--- src/rtl/stage_fetch_wide.sv ---
`default_nettype none
// ============================================================================
//  Module   : stage_fetch_wide
//  Purpose  : Wide fetch stage. Trims each icache bundle to its leading run of
//             hit lanes, consults the branch predictor on the first
//             control-flow lane and emits the bundle to the instruction buffer.
//  Revision : 1.0 - initial release
// ============================================================================
module stage_fetch_wide #(
    parameter int          FETCH_WIDTH = 4,
    parameter logic [31:0] RESET_PC    = 32'h0000_0000,
    parameter int          CNT_W       = $clog2(FETCH_WIDTH + 1)
) (
    input  logic                     clock,
    input  logic                     reset,
    output logic [31:0]              icache_addr,
    input  logic [32*FETCH_WIDTH-1:0] icache_data,
    input  logic [FETCH_WIDTH-1:0]   icache_valid,
    input  logic [CNT_W-1:0]         ib_free,
    output logic [FETCH_WIDTH-1:0]   fetch_valid,
    output logic [32*FETCH_WIDTH-1:0] fetch_inst,
    output logic [32*FETCH_WIDTH-1:0] fetch_pc,
    output logic [FETCH_WIDTH-1:0]   fetch_pred_taken,
    output logic [31:0]              fetch_pred_target,
    output logic                     bp_req_valid,
    output logic [31:0]              bp_req_pc,
    input  logic                     bp_resp_valid,
    input  logic                     bp_resp_taken,
    input  logic [31:0]              bp_resp_target,
    input  logic                     mispredict,
    input  logic [31:0]              pc_update_addr
);

    localparam int          LANE_W      = $clog2(FETCH_WIDTH);
    localparam logic [6:0]  c_OP_BRANCH = 7'b1100011;
    localparam logic [6:0]  c_OP_JAL    = 7'b1101111;
    localparam logic [6:0]  c_OP_JALR   = 7'b1100111;
    localparam logic [31:0] c_ALIGN     = 32'hFFFF_FFFC;

    typedef enum logic [0:0] {
        S_FETCH   = 1'b0,
        S_PREDICT = 1'b1
    } state_t;

    state_t                    r_state, w_nxt_state;
    logic [31:0]               r_pc, w_nxt_pc;
    logic [FETCH_WIDTH-1:0]    r_fetch_valid, w_nxt_valid;
    logic [32*FETCH_WIDTH-1:0] r_fetch_inst, w_nxt_inst;
    logic [32*FETCH_WIDTH-1:0] r_fetch_pc, w_nxt_pcs;
    logic [FETCH_WIDTH-1:0]    r_pred_taken, w_nxt_taken;
    logic [31:0]               r_pred_target, w_nxt_target;
    logic                      r_bp_req_valid, w_nxt_req;
    logic [31:0]               r_bp_req_pc, w_nxt_req_pc;
    logic [32*FETCH_WIDTH-1:0] r_lat_inst, w_nxt_lat_inst;
    logic [LANE_W-1:0]         r_lat_b, w_nxt_lat_b;

    logic [CNT_W-1:0]          w_n;
    logic                      w_has_br;
    logic [LANE_W-1:0]         w_b;
    logic [CNT_W-1:0]          w_need;
    logic                      w_stall;

    // Bundle decode: leading-hit count, first control-flow lane, stall test
    always_comb begin : p_decode
        logic       run;
        logic [6:0] op;
        w_n      = '0;
        w_has_br = 1'b0;
        w_b      = '0;
        run      = 1'b1;
        op       = '0;
        for (int k = 0; k < FETCH_WIDTH; k++) begin
            if (run && icache_valid[k]) begin
                w_n = w_n + CNT_W'(1);
            end else begin
                run = 1'b0;
            end
        end
        // Descending scan so the lowest qualifying lane is the one kept
        for (int k = FETCH_WIDTH - 1; k >= 0; k--) begin
            op = icache_data[32*k +: 7];
            if ((CNT_W'(k) < w_n) &&
                (op == c_OP_BRANCH || op == c_OP_JAL || op == c_OP_JALR)) begin
                w_has_br = 1'b1;
                w_b      = LANE_W'(k);
            end
        end
        w_need  = w_has_br ? (CNT_W'(w_b) + CNT_W'(1)) : w_n;
        w_stall = (w_n == '0) || (ib_free < w_need);
    end

    // Next-state, next-PC and next output-register values
    always_comb begin : p_next
        w_nxt_state    = r_state;
        w_nxt_pc       = r_pc;
        w_nxt_valid    = '0;
        w_nxt_inst     = '0;
        w_nxt_pcs      = '0;
        w_nxt_taken    = '0;
        w_nxt_target   = '0;
        w_nxt_req      = 1'b0;
        w_nxt_req_pc   = '0;
        w_nxt_lat_inst = r_lat_inst;
        w_nxt_lat_b    = r_lat_b;
        if (mispredict) begin
            // Redirect wins over everything, including a same-cycle response
            w_nxt_state = S_FETCH;
            w_nxt_pc    = pc_update_addr & c_ALIGN;
        end else begin
            case (r_state)
                S_FETCH: begin
                    if (!w_stall) begin
                        if (w_has_br) begin
                            w_nxt_lat_inst = icache_data;
                            w_nxt_lat_b    = w_b;
                            w_nxt_req      = 1'b1;
                            w_nxt_req_pc   = r_pc + (32'(w_b) << 2);
                            w_nxt_state    = S_PREDICT;
                        end else begin
                            for (int k = 0; k < FETCH_WIDTH; k++) begin
                                if (CNT_W'(k) < w_n) begin
                                    w_nxt_valid[k]       = 1'b1;
                                    w_nxt_inst[32*k +: 32] = icache_data[32*k +: 32];
                                    w_nxt_pcs[32*k +: 32]  = r_pc + 32'(k * 4);
                                end
                            end
                            w_nxt_pc = r_pc + (32'(w_n) << 2);
                        end
                    end
                end
                S_PREDICT: begin
                    if (bp_resp_valid) begin
                        for (int k = 0; k < FETCH_WIDTH; k++) begin
                            if (CNT_W'(k) <= CNT_W'(r_lat_b)) begin
                                w_nxt_valid[k]         = 1'b1;
                                w_nxt_inst[32*k +: 32] = r_lat_inst[32*k +: 32];
                                w_nxt_pcs[32*k +: 32]  = r_pc + 32'(k * 4);
                            end
                        end
                        if (bp_resp_taken) begin
                            w_nxt_taken[r_lat_b] = 1'b1;
                            w_nxt_target         = bp_resp_target;
                            w_nxt_pc             = bp_resp_target & c_ALIGN;
                        end else begin
                            w_nxt_pc = r_pc + ((32'(r_lat_b) + 32'd1) << 2);
                        end
                        w_nxt_state = S_FETCH;
                    end
                end
                default: w_nxt_state = S_FETCH;
            endcase
        end
    end

    // State register
    always_ff @(posedge clock) begin
        if (reset) begin
            r_state <= S_FETCH;
        end else begin
            r_state <= w_nxt_state;
        end
    end

    // PC, latched bundle and output registers
    always_ff @(posedge clock) begin
        if (reset) begin
            r_pc           <= RESET_PC;
            r_fetch_valid  <= '0;
            r_fetch_inst   <= '0;
            r_fetch_pc     <= '0;
            r_pred_taken   <= '0;
            r_pred_target  <= '0;
            r_bp_req_valid <= 1'b0;
            r_bp_req_pc    <= '0;
            r_lat_inst     <= '0;
            r_lat_b        <= '0;
        end else begin
            r_pc           <= w_nxt_pc;
            r_fetch_valid  <= w_nxt_valid;
            r_fetch_inst   <= w_nxt_inst;
            r_fetch_pc     <= w_nxt_pcs;
            r_pred_taken   <= w_nxt_taken;
            r_pred_target  <= w_nxt_target;
            r_bp_req_valid <= w_nxt_req;
            r_bp_req_pc    <= w_nxt_req_pc;
            r_lat_inst     <= w_nxt_lat_inst;
            r_lat_b        <= w_nxt_lat_b;
        end
    end

    // PC is held unchanged throughout PREDICT, so both states present it
    assign icache_addr       = r_pc;
    assign fetch_valid       = r_fetch_valid;
    assign fetch_inst        = r_fetch_inst;
    assign fetch_pc          = r_fetch_pc;
    assign fetch_pred_taken  = r_pred_taken;
    assign fetch_pred_target = r_pred_target;
    assign bp_req_valid      = r_bp_req_valid;
    assign bp_req_pc         = r_bp_req_pc;

endmodule
`default_nettype wire

--- config.mk ---
export PLATFORM = ihp-sg13g2
export DESIGN_NAME = stage_fetch_wide
export DESIGN_NICKNAME = d
export VERILOG_FILES = /design/src/rtl/stage_fetch_wide.sv
export SDC_FILE = /design/constraint.sdc
export NUM_CORES = 1
export LEC_CHECK = 0
export BUFFER_PORTS_ARGS = -buffer_cell sg13g2_buf_2
export CAP_MARGIN = 20
export CORE_MARGIN = 20
export CORE_UTILIZATION = 50
export DETAILED_ROUTE_END_ITERATION = 8
export PLACE_DENSITY = 0.77
export SLEW_MARGIN = 20
export SYNTH_ARGS = -nofsm -noshare
export SYNTH_HDL_FRONTEND = slang
export SYNTH_SLANG_ARGS = --single-unit
--- constraint.sdc ---
create_clock -name clock -period 3.45 [get_ports clock]
set_input_delay 0.69 -clock clock [delete_from_list [all_inputs] [get_ports clock]]
set_output_delay 0.69 -clock clock [all_outputs]
set_load 0.01 [all_outputs]
==> run_results.csv <==
group,metric,value,unit
clock_tree,path_clk_slew,20,ps
sta,hold_ws,299.1,ps
min_path,hp-class,"reg2reg",
power,p_sw,0.002188,W
grt,track_usage,13.05,%
clock_tree,cts_resized,0,
power,sequentialPowerShare,57.7,%
synth,synth.distinct_cells,39,
grt,grt_pass1_vias,19980,
floorplanning,start_util,50.59,%
floorplanning,die_h,330.1,um
place,port_buffers,562,
routing,top_layer,"Metal5",
power,power_leakage,2195,nW
sta,drv_fanout,1,
routing,wire_per_inst,32.31,um
floorplanning,tap_cells,0,
clock_tree,cts_buffer_depth,3,
setup_path,required,3630,ps
power,p_clk_share,37.8,%
setup_path,regToRegEndpoint,"icache_addr[26]",
sta,min_period_over_period,84.50,%
clock_tree,cts_hold_buf,0,
synth,yosys-top-cells-area,"dfrbpq_1 (57%), nand2_1 (6.0%), a21oi_1 (4.1%)",
setup_path,cp-startpoint,"icache_valid[0]",
setup_path,reg2reg_from,"icache_addr[15]",
sta,max_slew_margin,74.04,%
final_layout,syn_to_final_growth,26.04,%
sta,setup_tns,0,ps
final_layout,nNetsFinal,3704,
setup_path,arrival,3090,ps
power,swShare,16.05,%
floorplanning,io_pins,565,
final_layout,diodes,0,
power,powerDensity,257.0,nW/um^2
routing,viasPerCell,5.841,
synth,synth_top_area_share,57.30,%
grt,grt_max_degree,17,
synth,synth_area,42070,um^2
sta,clock.fmax,0.3430,GHz
power,peakVddDrop,0.01081,V
grt,grt_pass1_wl,160.3,mm
sta,worst-slew-pin-transition,650.9,ps
floorplanning,die_w,330.1,um
synth,yosys_warnings,1,
setup_path,end_kind,"flip-flop",
routing,routed-wl-metal4,7.338,mm
setup_path,critPathKind,"in2reg",
clock_tree,cts_max_level,4,
synth,yosysTopAreaCell,"dfrbpq_1",
sta,rsz0062_at_grt,"no",
grt,antenna_found_initial,0,
clock_tree,clock-root-buffer,"buf_16",
setup_path,r2r_setup_slack,1150,ps
setup_path,crit_fanout,8,
clock_tree,post-cts-setup-buffers,0,
power,combPwrFrac,4.6,%
sta,skew,10.43,ps
routing,wl_metal3,47.11,mm
floorplanning,design.die.area,108900,um^2
clock_tree,cts_sinks,492,
synth,yosysSeqAreaShare,57.30,%
routing,drt_wl_total,113.1,mm
power,internal_power,0.01144,W
status,status,"finished, violations left",
routing,wl_metal2,58.57,mm
routing,drtIter0Drc,1756,
routing,post-route-drc-count,0,
job,drv_cap,0,
routing,detail-route-antenna-nets,0,
sta,slew_violations,0,
place,finalWeightedCongestion,0.5985,
routing,drt_first_pass_iters,5,
sta,fin_crit,2915,ps
synth,postSynthCellCount,2373,
setup_path,critPathCapture,"r_lat_inst[106]",
floorplanning,core-area,83150,um^2
floorplanning,num_rows,76,
clock_tree,cts_buffers,79,
clock_tree,clock_latency,320,ps
sta,setup_viol,0,
synth,syn_area_per_cell,17.73,um^2
setup_path,critPathLaunchType,"input port",
routing,vias,20450,
place,hpwl,92.29,mm
status,violations,"fanout limit",
synth,synth_seq_cells,492,
sta,finalHoldViolations,0,
grt,grt-ovfl-total,0,
final_layout,drive_gt1_share,20.17,%
setup_path,r2r_cells,8,
clock_tree,cts_tree,"built",
[how the worst min path moves through the flow]
stage / start / endpoint / slack [ps] / cells past startpoint
2_1_floorplan: r_lat_inst[32] / fetch_inst[32] / 280 / 2
3_3_place_gp: r_lat_inst[31] / r_lat_inst[31] / 290 / 2
3_5_place_dp: r_lat_inst[91] / r_lat_inst[91] / 290 / 2
4_1_cts: r_lat_inst[28] / fetch_inst[28] / 300 / 2
5_1_grt: r_lat_inst[36] / fetch_inst[36] / 300 / 2
6_report: r_lat_inst[125] / r_lat_inst[125] / 300 / 2
[layout make-up]
class,count,area [um^2]
Fill cell,4171,30130
Sequential cell,492,24100
Multi-Input combinational cell,1481,13940
Timing Repair Buffer,815,6962
Clock buffer,81,3674
Tie cell,492,3571
Inverter,139,760.2
Clock inverter,1,10.89
[layout by cell type (no fill, tap or decap), types with 89 or more instances in the layout]
master	netlist	final
nand2_1	350	350
tiehi	1	492
buf_2	60	573
a21oi_1	191	191
dfrbpq_1	492	492
nor2_1	205	205
o21ai_1	91	91
and2_1	89	89
a22oi_1	148	148
buf_1	121	241
inv_1	137	137
[synthesized netlist by cell type]
| cell type | instances |
|---|---|
| nand2_2 | 3 |
| nand2_1 | 350 |
| nor2b_2 | 1 |
| nand3_1 | 64 |
| buf_2 | 60 |
| a22oi_1 | 148 |
| and2_1 | 89 |
| mux2_1 | 2 |
| o21ai_1 | 91 |
| and4_1 | 8 |
| and3_1 | 11 |
| and3_2 | 1 |
| nor2_1 | 205 |
| a21oi_1 | 191 |
| nor4_2 | 10 |
| nor2_2 | 20 |
| nor3_2 | 9 |
| nor3_1 | 42 |
| nand2b_1 | 14 |
| nand3b_1 | 4 |
| xor2_1 | 43 |
| dfrbpq_1 | 492 |
| xnor2_1 | 63 |
| tiehi | 1 |
| buf_8 | 28 |
| a21oi_2 | 4 |
| inv_2 | 2 |
| buf_16 | 14 |
| a21o_1 | 10 |
| a221oi_1 | 22 |
| inv_1 | 137 |
| nor2b_1 | 10 |
| nand4_1 | 32 |
| or4_1 | 2 |
| or2_1 | 7 |
| buf_1 | 121 |
| or3_1 | 10 |
| nor4_1 | 15 |
| buf_4 | 37 |
[critical path, stage by stage]
cell and delay, ps:
buf_2 110, nand2_1 100, nor4_2 360, nor2b_1 120, a22oi_1 150, a22oi_1 300, nor4_2 250, buf_2 190
buf_1 200, buf_1 220, buf_1 170, nand2_1 100, a21oi_1 110
[sequential cells by signal (all words and copies together) (netlist names)]
register and count:
fetch_pred_taken 4, r_lat_b 2, bp_req_valid 1, fetch_valid 4, fetch_pred_target 32, icache_addr 32
fetch_inst 128, r_state 1, bp_req_pc 32, r_lat_inst 128, fetch_pc 128
[through the flow]
| step | cell area [um^2] | setup slack, ps | total power (W) | utilization (%) | cells |
|---|---|---|---|---|---|
| CTS | 53020 | 622.4 | 0.01362 | 63.77 | 3501 |
| floorplan | 45630 | 1257 | 0.008267 | - | 2864 |
| detailed placement | 49340 | 290.3 | 0.008517 | 59.33 | 3419 |
| global placement | 49340 | 404.7 | 0.008504 | 59.33 | 3419 |
| global route | 53020 | 388.0 | 0.01391 | 63.77 | 3501 |
| finish | 53020 | 534.8 | 0.01363 | 63.77 | 3501 |
[cell families after synthesis]
family	count (synthesis)	synth area share [%]
other cells	1	0.01725
mux	2	0.08627
xor+xnor	106	3.658
flops	492	57.30
compound gates	466	11.10
simple gates	907	18.29
buf+inv	399	9.546
[per-layer routing]
| layer | up-vias | track usage, % |
|---|---|---|
| Metal3 | 1034 | 19.31 |
| Metal4 | 17 | 0.6862 |
| Metal2 | 9418 | 33.70 |
| Metal5 | - | 0.03159 |
| Metal1 | 9981 | - |
[power by group through the flow]
stage / Combinational [W] / Sequential (W) / Clock [W]
CTS: 0.000605 / 0.00786 / 0.00516
global route: 0.000681 / 0.00786 / 0.00537
finish: 0.000624 / 0.00786 / 0.00515
floorplan: 0.000366 / 0.00790 / 0
global placement: 0.000589 / 0.00792 / 0
detailed placement: 0.000600 / 0.00792 / 0
Power figures use the tool's default switching activity.
